[src/rtl/ones_mod10_stage.sv]
// Units-digit (mod-10) stage of the countdown timer: prescaler, digit decrement,
// borrow pulse to the tens stage and the start/pause/done control FSM.
module ones_mod10_stage #(
  parameter int unsigned TICK_DIV = 50000000
) (
  input  logic       clock,
  input  logic       clr,
  input  logic [3:0] data,
  input  logic       loadn,
  input  logic       start,
  input  logic       pause,
  input  logic       tens_zero,
  output logic [3:0] ones,
  output logic       tens_en,
  output logic       running,
  output logic       done
);
  localparam int PW = $clog2(TICK_DIV);

  typedef enum logic [1:0] {IDLE, RUN, PAUSE, DONE} state_t;

  state_t        state_q, state_d;
  logic [3:0]    ones_q, ones_d;
  logic [PW-1:0] presc_q, presc_d;
  logic          tens_en_q, tens_en_d;
  logic          done_q, done_d;
  logic          running_q;
  logic          load, tick;

  assign load = !loadn && (state_q != RUN);
  assign tick = (presc_q == PW'(TICK_DIV - 1));

  always_comb begin
    state_d   = state_q;
    ones_d    = ones_q;
    presc_d   = presc_q;
    tens_en_d = 1'b0;
    done_d    = done_q;
    if (load) begin
      ones_d  = (data > 4'd9) ? 4'd9 : data;
      state_d = IDLE;
      done_d  = 1'b0;
      presc_d = '0;
    end else begin
      unique case (state_q)
        IDLE: if (start) begin
          if (ones_q == 4'd0 && tens_zero) begin
            state_d = DONE;
            done_d  = 1'b1;
          end else begin
            state_d = RUN;
            presc_d = '0;
          end
        end
        RUN: begin
          // pause wins over a coincident tick; prescaler is held for resume
          if (pause) begin
            state_d = PAUSE;
          end else begin
            presc_d = tick ? '0 : presc_q + PW'(1);
            if (tick) begin
              if (ones_q > 4'd1) begin
                ones_d = ones_q - 4'd1;
              end else if (ones_q == 4'd1) begin
                ones_d = 4'd0;
                if (tens_zero) begin
                  state_d = DONE;
                  done_d  = 1'b1;
                end
              end else if (!tens_zero) begin
                ones_d    = 4'd9;
                tens_en_d = 1'b1;
              end else begin
                state_d = DONE;
                done_d  = 1'b1;
              end
            end
          end
        end
        PAUSE: if (pause || start) state_d = RUN;
        DONE:  done_d = 1'b1;
        default: state_d = IDLE;
      endcase
    end
  end

  always_ff @(posedge clock) begin
    if (clr) begin
      state_q   <= IDLE;
      ones_q    <= 4'd0;
      presc_q   <= '0;
      tens_en_q <= 1'b0;
      done_q    <= 1'b0;
      running_q <= 1'b0;
    end else begin
      state_q   <= state_d;
      ones_q    <= ones_d;
      presc_q   <= presc_d;
      tens_en_q <= tens_en_d;
      done_q    <= done_d;
      running_q <= (state_d == RUN);
    end
  end

  assign ones    = ones_q;
  assign tens_en = tens_en_q;
  assign running = running_q;
  assign done    = done_q;
endmodule

[config.mk]
export PLATFORM = ihp-sg13g2
export DESIGN_NAME = ones_mod10_stage
export DESIGN_NICKNAME = d
export VERILOG_FILES = /design/src/rtl/ones_mod10_stage.sv
export SDC_FILE = /design/constraint.sdc
export NUM_CORES = 1
export LEC_CHECK = 0
export BUFFER_PORTS_ARGS = -buffer_cell sg13g2_buf_2
export CORE_MARGIN = 24
export CORE_UTILIZATION = 30
export CTS_CLUSTER_DIAMETER = 30
export CTS_CLUSTER_SIZE = 4
export DETAILED_ROUTE_END_ITERATION = 6
export PLACE_DENSITY = 0.56
export SYNTH_ARGS = -nofsm -noshare
export SYNTH_HDL_FRONTEND = slang
export SYNTH_SLANG_ARGS = --single-unit
[constraint.sdc]
create_clock -name clock -period 2.7 [get_ports clock]
set_clock_uncertainty 0.1 [all_clocks]
set_input_delay 0.27 -clock clock [delete_from_list [all_inputs] [get_ports clock]]
set_output_delay 0.27 -clock clock [all_outputs]
set_load 0.02 [all_outputs]
==> metrics.log, run 1 <==
INFO  metric class_of_the_most_critical_setup_path = flip-flop to flip-flop
INFO  metric worstPathArrival = 1.78 ns
INFO  metric p_total = 1.049 mW
INFO  metric clock_power_share = 0.250
INFO  metric drt-total-wl = 7563 um
INFO  metric htree_levels = 3
INFO  metric vias = 2054
INFO  metric worstSetupEndpointType = flip-flop
INFO  metric cts-root-buf = sg13g2_buf_4
INFO  metric placementRows = 29
INFO  metric postCtsHoldBufs = 0
INFO  metric grt_antenna_before_repair = 0
INFO  metric fp.dieArea = 0.02657 mm^2
INFO  metric cell_internal_pwr = 861.1 uW
INFO  metric post-route-drc-count = 0
INFO  metric grt_setup_unrepaired = no
INFO  metric cts.reportedPaths.clkPinSlew = 0.05 ns
INFO  metric ys_ff_latch = 35
INFO  metric cts-resized-gates = 0
INFO  metric power_frac_seq = 0.685
INFO  metric antenna_cells = 0
INFO  metric tritoncts = done
INFO  metric syn-cell-area = 0.003968 mm^2
INFO  metric count_of_fill_cells_added_during_filler_insertion = 826
INFO  metric netSwitchingPower = 187.6 uW
INFO  metric hpwl = 5722 um
INFO  metric critical_path.top_delay_family = compound AO/OA/AOI/OAI gates
INFO  metric min-delay-path-class = primary input to flip-flop
INFO  metric fmaxAchievable = 0.5665 GHz
INFO  metric yosysSeqAreaShare = 0.4321
INFO  metric clock_latency = 0.23 ns
INFO  metric setup_ws_final = 0.9349 ns
INFO  metric crit_path_start_kind = flip-flop
INFO  metric post-synth-top-area-fraction = 0.4321
INFO  metric design_area = 0.004507 mm^2
INFO  metric postPlaceCellArea = 0.004349 mm^2
INFO  metric synthDominantAreaCellType = sg13g2_dfrbpq_1
INFO  metric path_cells = nor2b_1 > o21ai_1 > a21oi_1 > buf_1 > a21o_1 > a21o_1
INFO  metric maxCapViolations = 0
INFO  metric synth.most_common_cell = sg13g2_dfrbpq_1
INFO  metric netSwitchingFraction = 0.1788
INFO  metric ys_types = 35
INFO  metric yosysWarnings = 1
INFO  metric totalNegativeSetupSlack = 0 ns
INFO  metric floorplan.initialDensity = 0.3155
INFO  metric grt_start_max_net_pins = 9
INFO  metric area.growth.synth_to_final = 13.58%
INFO  metric leftover_overflow_at_the_end_of_global_routing = 0
INFO  metric worstPathMaxFanout = 8
INFO  metric cts-root-to-sink-buffers = 2
INFO  metric cellPowerDensity = 232.8 mW/mm^2
INFO  metric setup_repair_bufs_after_cts = 0
INFO  metric layout.cells.non_filler = 328
INFO  metric delay_of_the_slowest_cell_on_the_worst_path = 0.33 ns
INFO  metric detail-route-antenna-nets = 0
INFO  metric required_time_reported_for_the_critical_path_endpoint = 2.72 ns
INFO  metric pin_slew_with_the_least_headroom_to_its_limit = 0.4474 ns
INFO  metric post_synth.cell_area_avg = 15.15 um^2
INFO  metric yosys-top-cells-area = sg13g2_dfrbpq_1, sg13g2_nand3_1, sg13g2_nand4_1
INFO  metric final-hold-violation-count = 0
INFO  metric tritoncts.num_buffers = 9
INFO  metric post_synth_inst_count = 262
INFO  metric detail_route.first_pass.iterations = 4
INFO  metric status = finished, final reports clean
INFO  metric slowest_stage = sg13g2_a21oi_1
INFO  metric track_usage = 0.04120
INFO  metric ir_worst_vdd = 2.847 mV
INFO  metric io_pins = 17
INFO  metric multi_input_area = 0.002085 mm^2
INFO  metric drt_iter0_drc = 138
INFO  metric slew_headroom = 0.8216
INFO  metric whs = 0.1137 ns
INFO  metric leakagePower = 514.1 nW
INFO  metric first_global_vias = 2104
INFO  metric postSynth.topFlopCell = sg13g2_dfrbpq_1
INFO  metric leading_post_synthesis_cells_by_instance_count = sg13g2_dfrbpq_1, sg13g2_nand3_1, sg13g2_nor2_1
INFO  metric grt_first_pass_wirelength = 12500 um
INFO  metric critical_path_buf_inv_count = 1
INFO  metric drv_fanout = 0
INFO  metric crit_top_cell = sg13g2_a21o_1
INFO  metric portBuffers = 16
INFO  metric die-height = 163.0 um
INFO  metric tap-cell-count = 0
INFO  metric layout_min_cycle_time = 1.765 ns
INFO  metric detailedPlace.worstSlack = 0.9801 ns
INFO  metric core_area = 0.01258 mm^2
INFO  metric layout.core_utilization = 0.3584
INFO  metric die_w = 163.0 um
INFO  metric ff_latch_area = 0.001715 mm^2
INFO  metric cts_num_sinks = 35
INFO  metric numPlacedInstances = 314
INFO  metric globalplace.congestion = 0.4777
INFO  metric timing.final.max_slew_violations = 0
INFO  metric wl_per_cell = 23.06 um
INFO  metric final-setup-viol-count = 0
INFO  metric pwr-share-comb = 0.065
INFO  metric min_period_over_period = 0.6538
INFO  metric fin_nets = 335
INFO  metric via_per_inst = 6.262
INFO  metric drive_above_1_share = 0.1037
-- power groups by stage --
stage / combinational [mW] / sequential, mW / clock (mW)
floorplan: 0.0434 / 0.728 / 0
global placement: 0.0674 / 0.727 / 0
detailed placement: 0.0669 / 0.728 / 0
CTS: 0.0673 / 0.718 / 0.276
global route: 0.0769 / 0.719 / 0.298
finish: 0.0682 / 0.719 / 0.262
-- state kept, by name (all words and copies together) (netlist names) --
register,count
presc_q,26
ones,4
done,1
running,1
tens_en,1
state_q,2
-- worst register-to-register path, stage by stage (launching register included) --
cell and delay [ns]:
sg13g2_dfrbpq_1 0.25, sg13g2_nor2b_1 0.24, sg13g2_o21ai_1 0.29, sg13g2_a21oi_1 0.33
sg13g2_buf_1 0.23, sg13g2_a21o_1 0.11, sg13g2_a21o_1 0.10
-- logic make-up after synthesis --
group                  share of synthesized area
AND/OR/NAND/NOR                           0.3836
AO/OA/AOI/OAI                            0.09598
flip-flops                                0.4321
buffers and inverters                    0.04070
XOR/XNOR                                 0.03658
multiplexers                            0.009145
other                                   0.001829
-- area by class of cell --
cell class              instances  area share
inverters                      13     0.01570
tie cells                      35     0.05636
clock buffers                   9     0.02899
repair buffers                 27     0.04992
flip-flops and latches         35      0.3804
multi-input cells             204      0.4626
clock inverters                 5    0.006039
-- metal layers --
layer   routed length (um)  share of wire  track usage
Metal3                3459           0.46      0.06791
Metal2                3965           0.52       0.1003
Metal4                 138          0.018            0
Metal5                   0              0            0
-- final timing paths --
kind	startpoint	to	slack [ns]	cells after the start
setup / recovery	state_q[0]	presc_q[24]	0.93	6
hold reg to reg	presc_q[15]	presc_q[15]	0.23	2
setup reg to reg	state_q[0]	presc_q[24]	0.93	6
hold / removal	clr	ones[3]	0.11	2
-- layout by cell type (no fill, tap or decap), types with 11 or more instances in the layout --
cell type and instances:
sg13g2_dfrbpq_1 35, sg13g2_tiehi 35, sg13g2_nand3_1 30, sg13g2_nor2_1 27
sg13g2_nand4_1 22, sg13g2_nand2_1 19, sg13g2_inv_1 18, sg13g2_o21ai_1 16
sg13g2_buf_2 16, sg13g2_a21oi_1 11, sg13g2_buf_1 11
No activity file was read; power rests on OpenSTA's default activity.
==> run 2: changes to the inputs <==
--- a/config.mk
+++ b/config.mk
@@ -5,13 +5,14 @@
 export SDC_FILE = /design/constraint.sdc
 export NUM_CORES = 1
 export LEC_CHECK = 0
+export ABC_AREA = 1
 export BUFFER_PORTS_ARGS = -buffer_cell sg13g2_buf_2
 export CORE_MARGIN = 24
 export CORE_UTILIZATION = 30
 export CTS_CLUSTER_DIAMETER = 30
 export CTS_CLUSTER_SIZE = 4
 export DETAILED_ROUTE_END_ITERATION = 6
-export PLACE_DENSITY = 0.56
+export PLACE_DENSITY = 0.58
 export SYNTH_ARGS = -nofsm -noshare
 export SYNTH_HDL_FRONTEND = slang
 export SYNTH_SLANG_ARGS = --single-unit
==> constraint.sdc (replaced) <==
create_clock -name clock -period 1.48 [get_ports clock]
set_clock_uncertainty 0.1 [all_clocks]
set_input_delay 0.148 -clock clock [delete_from_list [all_inputs] [get_ports clock]]
set_output_delay 0.148 -clock clock [all_outputs]
set_load 0.02 [all_outputs]
==> run 2 against run 1 <==
  * Via count down 10%
  * First-iteration DRC count down 6.5%
  * Combinational power grew to 2.6 times the previous value
  * Wire length shrank 17%
  * Clock power is 82% higher
  * Critical endpoint is now presc_q[6]
  * Largest cell class is now sequential cells
  * Largest power group unchanged
  * Highest routed layer unchanged
==> metrics.log, run 2 <==
INFO  metric status = finished, final reports clean
INFO  metric worstSetupEndpointType = flip-flop
INFO  metric io_pins = 17
INFO  metric pin_slew_with_the_least_headroom_to_its_limit = 0.1836 ns
INFO  metric reg2regPathDepth = 10
INFO  metric drt-total-wl = 6296 um
INFO  metric core_area = 0.01148 mm^2
INFO  metric track_usage = 0.03687
INFO  metric holdPathStages = 3
INFO  metric total_metal3_wirelength_after_detailed_routing = 2882 um
INFO  metric worst-path-stages = 10
INFO  metric placementRows = 28
INFO  metric p_total = 1.959 mW
INFO  metric fin_nets = 354
INFO  metric ir_worst_vdd = 4.653 mV
INFO  metric first_global_vias = 1809
INFO  metric die_w = 156.6 um
INFO  metric post_synth_inst_count = 250
INFO  metric fp.dieArea = 0.02452 mm^2
INFO  metric min_delay_worst_endpoint = state_q[0]
INFO  metric ys_types = 26
INFO  metric antenna_cells = 0
INFO  metric grt_antenna_before_repair = 0
INFO  metric ys_ff_latch = 35
INFO  metric tritoncts.num_buffers = 9
INFO  metric slowest_stage = sg13g2_dfrbpq_1
INFO  metric cts.reportedPaths.clkPinSlew = 0.04 ns
INFO  metric reg2reg_setup_slack = 0.05 ns
INFO  metric yosysWarnings = 1
INFO  metric leading_post_synthesis_cells_by_instance_count = sg13g2_inv_1, sg13g2_dfrbpq_1, sg13g2_nor2_1
INFO  metric htree_levels = 3
INFO  metric min-delay-path-class = primary input to flip-flop
INFO  metric drive_above_1_share = 0.2104
INFO  metric clock_latency = 0.23 ns
INFO  metric yosys-top-cells-area = sg13g2_dfrbpq_1, sg13g2_a21oi_1, sg13g2_nor2_1
INFO  metric crit_path_start_kind = flip-flop
INFO  metric required_time_reported_for_the_critical_path_endpoint = 1.46 ns
INFO  metric layout_min_cycle_time = 1.427 ns
INFO  metric postPlaceCellArea = 0.004097 mm^2
INFO  metric final-hold-violation-count = 0
INFO  metric delay_of_the_slowest_cell_on_the_worst_path = 0.20 ns
INFO  metric multi_input_area = 0.001655 mm^2
INFO  metric floorplan.initialDensity = 0.3082
INFO  metric detail_route.first_pass.iterations = 4
INFO  metric largest_register_ff_count = 26
INFO  metric via_per_inst = 5.308
INFO  metric synth.most_common_cell = sg13g2_inv_1
INFO  metric detail-route-antenna-nets = 0
INFO  metric post_synth.cell_area_avg = 14.15 um^2
INFO  metric wirelength_metal2 = 3274 um
INFO  metric final-setup-viol-count = 0
INFO  metric worstPathArrival = 1.41 ns
INFO  metric grt_setup_unrepaired = yes
INFO  metric fmaxAchievable = 0.7007 GHz
INFO  metric area.growth.synth_to_final = 26.51%
INFO  metric detailedPlace.worstSlack = -0.03342 ns
INFO  metric design_area = 0.004476 mm^2
INFO  metric timing.final.max_slew_violations = 0
INFO  metric post-route-drc-count = 0
INFO  metric setup_ws_final = 0.05277 ns
INFO  metric post-synth-top-area-fraction = 0.4846
INFO  metric cts_num_sinks = 35
INFO  metric yosysSeqAreaShare = 0.4846
INFO  metric cellPowerDensity = 437.7 mW/mm^2
INFO  metric maxUsedRoutingLayer = Metal4
INFO  metric tritoncts = done
INFO  metric cts-root-buf = sg13g2_buf_4
INFO  metric count_of_fill_cells_added_during_filler_insertion = 754
INFO  metric source_of_the_worst_register_to_register_timing_path = state_q[0]
INFO  metric ff_latch_area = 0.001725 mm^2
INFO  metric path_cells = inv_2 > nand2_2 > o21ai_1 > nand2b_1 > a21oi_2 > nand2b_1 > nor2b_2 > nor2b_2 > nand2_2 > a221oi_1
INFO  metric globalplace.congestion = 0.4815
INFO  metric leftover_overflow_at_the_end_of_global_routing = 0
INFO  metric tap-cell-count = 0
INFO  metric critical_path_buf_inv_count = 1
INFO  metric largest_register = presc_q
INFO  metric layout.core_utilization = 0.3899
INFO  metric critical_path.top_delay_family = simple AND/OR/NAND/NOR gates
INFO  metric min_period_over_period = 0.9643
INFO  metric syn-cell-area = 0.003538 mm^2
INFO  metric maxCapViolations = 0
INFO  metric leakagePower = 447.1 nW
INFO  metric final_common_cell = sg13g2_inv_1
INFO  metric route.metal4.wl = 139 um
INFO  metric vias = 1842
INFO  metric drt_iter0_drc = 129
INFO  metric hpwl = 4828 um
INFO  metric class_of_the_most_critical_setup_path = flip-flop to flip-flop
INFO  metric critical_path.reg2reg.endpoint = presc_q[6]
INFO  metric drv_fanout = 0
INFO  metric cts-root-to-sink-buffers = 2
INFO  metric synthDominantAreaCellType = sg13g2_dfrbpq_1
INFO  metric grt_start_max_net_pins = 9
INFO  metric final_cell_mix = sg13g2_inv_1, sg13g2_tiehi, sg13g2_dfrbpq_1, sg13g2_buf_1, sg13g2_nor2_1
INFO  metric whs = 0.04822 ns
INFO  metric timing.hold.worst.start = pause
INFO  metric grt_first_pass_wirelength = 10040 um
INFO  metric slew_headroom = 0.9268
INFO  metric die-height = 156.6 um
INFO  metric wl_per_cell = 18.14 um
INFO  metric portBuffers = 16
INFO  metric worstPathMaxFanout = 6
INFO  metric postSynth.topFlopCell = sg13g2_dfrbpq_1
## run 2: worst max-delay path by stage
stage	slack, ns	start	to
after floorplan	0.04	presc_q[3]	presc_q[25]
after global placement	-0.01	state_q[0]	presc_q[6]
after detailed placement	-0.03	state_q[0]	presc_q[6]
after CTS	0.0008	state_q[0]	presc_q[6]
after global routing	-0.08	presc_q[4]	presc_q[23]
final	0.05	state_q[0]	presc_q[6]
## run 2: power breakdown
part,internal [mW],switching [mW]
clock network,0.233,0.243
registers,1.30,0.00843
logic,0.0648,0.112
total,1.60,0.364
## run 2: layer usage
layer / track usage / vias to the layer above
Metal4: 0.0009367 / 0
Metal1: - / 1014
Metal3: 0.06076 / 36
Metal5: 0 / -
Metal2: 0.08898 / 792
## run 2: per-stage QoR
stage	std cells	TNS [ns]
4_1_cts	339	0
2_1_floorplan	284	0
3_5_place_dp	321	-0.03342
5_1_grt	347	-0.4365
3_3_place_gp	321	-0.01221
6_report	347	0
## run 2: logic make-up (layout without fill, tap and decap cells)
family          after synthesis  count (layout)  share of synthesized area
buf+inv                      44             107                    0.07282
compound gates               50              50                     0.1400
xor+xnor                      2               2                   0.008205
simple gates                118             118                     0.2923
flops                        35              35                     0.4846
other cells                   1              35                   0.002051
## run 2: cell type report
class,instances,share of cell area
Tie cell,35,0.05675
Sequential cell,35,0.3855
Multi-Input combinational cell,170,0.3697
Clock buffer,9,0.02919
Inverter,41,0.05188
Timing Repair Buffer,52,0.1009
Clock inverter,5,0.006080
## run 2: what timing repair did
item | CTS | global route
endpoints found under the setup margin | 7 | 27
pin swaps | 1 | 6
setup buffers | 2 | 8
gates resized for setup | 3 | 27
hold buffers | 2 | 0
hold endpoints to repair | 2 | 0
## run 2: tightest hold or removal path, stage by stage
cell and delay, ns:
sg13g2_buf_2 0.08, sg13g2_a21oi_1 0.08, sg13g2_nor2_1 0.04
==> run 3: changes to the inputs <==
--- a/config.mk
+++ b/config.mk
@@ -13,6 +13,7 @@
 export CTS_CLUSTER_SIZE = 4
 export DETAILED_ROUTE_END_ITERATION = 6
 export PLACE_DENSITY = 0.58
+export REMOVE_ABC_BUFFERS = 1
 export SYNTH_ARGS = -nofsm -noshare
 export SYNTH_HDL_FRONTEND = slang
 export SYNTH_SLANG_ARGS = --single-unit
==> constraint.sdc (replaced) <==
create_clock -name clock -period 1.48 [get_ports clock]
set_clock_uncertainty 0.1 [all_clocks]
set_input_delay 0.148 -clock clock [delete_from_list [all_inputs] [get_ports clock]]
set_output_delay 0.148 -clock clock [all_outputs]
set_load 0.005 [all_outputs]
==> run 3 against run 2 <==
  * Sequential share of layout area down 1.2 points
  * Final area up 3.6%
  * Via count up 4.6%
  * Critical path type unchanged
  * Critical endpoint is now presc_q[25]
  * Largest cell class unchanged
==> metrics.log, run 3 (synthesis results as in run 2) <==
INFO  metric detail-route-antenna-nets = 0
INFO  metric detail_route.first_pass.iterations = 4
INFO  metric class_of_the_most_critical_setup_path = flip-flop to flip-flop
INFO  metric critical_path.top_delay_family = simple AND/OR/NAND/NOR gates
INFO  metric core_area = 0.01148 mm^2
INFO  metric tritoncts.num_buffers = 9
INFO  metric required_time_reported_for_the_critical_path_endpoint = 1.49 ns
INFO  metric leakagePower = 436.4 nW
INFO  metric grt_setup_unrepaired = yes
INFO  metric maxCapViolations = 0
INFO  metric post-route-drc-count = 0
INFO  metric ir_worst_vdd = 6.382 mV
INFO  metric postPlaceCellArea = 0.004175 mm^2
INFO  metric antenna_cells = 0
INFO  metric vias = 1927
INFO  metric slew_headroom = 0.9306
INFO  metric total_metal3_wirelength_after_detailed_routing = 2861 um
INFO  metric setup_ws_final = 0.03340 ns
INFO  metric pin_slew_with_the_least_headroom_to_its_limit = 0.1739 ns
INFO  metric p_total = 1.947 mW
INFO  metric cts-root-to-sink-buffers = 2
INFO  metric cts-root-buf = sg13g2_buf_4
INFO  metric track_usage = 0.03970
INFO  metric fmaxAchievable = 0.6913 GHz
INFO  metric route.metal4.wl = 250 um
INFO  metric io_pins = 17
INFO  metric path_cells = nand2_2 > nor2_2 > nand3_1 > nor3_2 > nand4_1 > buf_2 > nor3_2 > buf_1 > nand3_1 > nand3_1 > a21oi_1
INFO  metric totalNegativeSetupSlack = 0 ns
INFO  metric first_global_vias = 1919
INFO  metric fin_nets = 378
INFO  metric design_area = 0.004639 mm^2
INFO  metric hpwl = 5212 um
INFO  metric grt_antenna_before_repair = 0
INFO  metric slowest_stage = sg13g2_dfrbpq_2
INFO  metric placementRows = 28
INFO  metric final_cell_mix = sg13g2_buf_1, sg13g2_inv_1, sg13g2_tiehi, sg13g2_dfrbpq_1
INFO  metric drt_iter0_drc = 158
INFO  metric numPlacedInstances = 333
INFO  metric status = finished, final reports clean
INFO  metric area.growth.synth_to_final = 31.13%
INFO  metric grt_first_pass_wirelength = 10940 um
INFO  metric min-delay-path-class = primary input to flip-flop
INFO  metric clock_latency = 0.23 ns
INFO  metric largest_register = presc_q
INFO  metric portBuffers = 16
INFO  metric worstPathArrival = 1.46 ns
INFO  metric cts.reportedPaths.clkPinSlew = 0.04 ns
INFO  metric leftover_overflow_at_the_end_of_global_routing = 0
INFO  metric grt_start_max_net_pins = 9
INFO  metric tritoncts = done
INFO  metric cellPowerDensity = 419.8 mW/mm^2
INFO  metric final-setup-viol-count = 0
INFO  metric cts_num_sinks = 35
INFO  metric layout_min_cycle_time = 1.447 ns
INFO  metric wirelength_metal2 = 3762 um
INFO  metric detailedPlace.worstSlack = -0.03931 ns
INFO  metric htree_levels = 3
INFO  metric crit_top_cell = sg13g2_nand3_1
INFO  metric wl_per_cell = 18.53 um
INFO  metric worstSetupEndpointType = flip-flop
INFO  metric via_per_inst = 5.194
INFO  metric largest_register_ff_count = 26
INFO  metric final_common_cell = sg13g2_buf_1
INFO  metric drv_fanout = 0
INFO  metric worstPathMaxFanout = 4
INFO  metric fp.dieArea = 0.02452 mm^2
INFO  metric count_of_fill_cells_added_during_filler_insertion = 757
INFO  metric drive_above_1_share = 0.1995
INFO  metric tap-cell-count = 0
INFO  metric drt-total-wl = 6874 um
INFO  metric globalplace.congestion = 0.4869
INFO  metric final-hold-violation-count = 0
INFO  metric min_period_over_period = 0.9774
INFO  metric delay_of_the_slowest_cell_on_the_worst_path = 0.20 ns
INFO  metric die_w = 156.6 um
INFO  metric die-height = 156.6 um
INFO  metric layout.cells.non_filler = 371
INFO  metric critical_path_buf_inv_count = 2
INFO  metric floorplan.initialDensity = 0.3082
INFO  metric crit_path_start_kind = flip-flop
INFO  metric timing.final.max_slew_violations = 0
[run 3: path summary, 6_finish.rpt]
path / cells after the start / end / from / slack, ns
worst max-delay path: 11 / presc_q[25] / presc_q[5] / 0.03
worst max register to register: 11 / presc_q[25] / presc_q[5] / 0.03
worst min register to register: 2 / presc_q[8] / presc_q[8] / 0.21
worst min-delay path: 3 / state_q[0] / pause / 0.06
[run 3: area by class of cell]
class                   count  area (um^2)  area share
clock buffers               9        130.6     0.02816
repair buffers             76        620.5      0.1338
flip-flops and latches     35         1731      0.3731
inverters                  41        235.9     0.05084
clock inverters             5        27.22    0.005866
multi-input cells         170         1640      0.3535
tie cells                  35        254.0     0.05475
[run 3: routing by layer]
layer,up-vias,GRT usage,part of all wire
Metal2,814,0.09498,0.55
Metal3,47,0.06612,0.42
Metal5,-,0,0
Metal1,1066,-,-
Metal4,0,0.0009367,0.036
[run 3: timing repair]
action | in CTS | in global routing
resized for setup | 3 | 29
endpoints found under the setup margin | 2 | 30
pin swaps | 1 | 16
setup buffers | 3 | 19
hold endpoints to repair | 1 | 1
hold buffers | 1 | 1
[run 3: per-stage QoR]
stage | util | hold WS [ns]
final | 0.4041 | 0.06295
after detailed placement | 0.3636 | 0.2007
after global routing | 0.4041 | 0.04523
after floorplan | - | 0.1087
after global placement | 0.3636 | 0.1906
after CTS | 0.3816 | 0.01541
[run 3: worst min-delay path: cells and delay by family]
family | cells | cell delay [ns]
AND/OR/NAND/NOR | 1 | 0.04
buffers and inverters | 1 | 0.08
AO/OA/AOI/OAI | 1 | 0.08
[run 3: power by group]
part / internal (mW) / switching [mW]
combinational: 0.0639 / 0.109
clock: 0.233 / 0.235
sequential: 1.30 / 0.00812
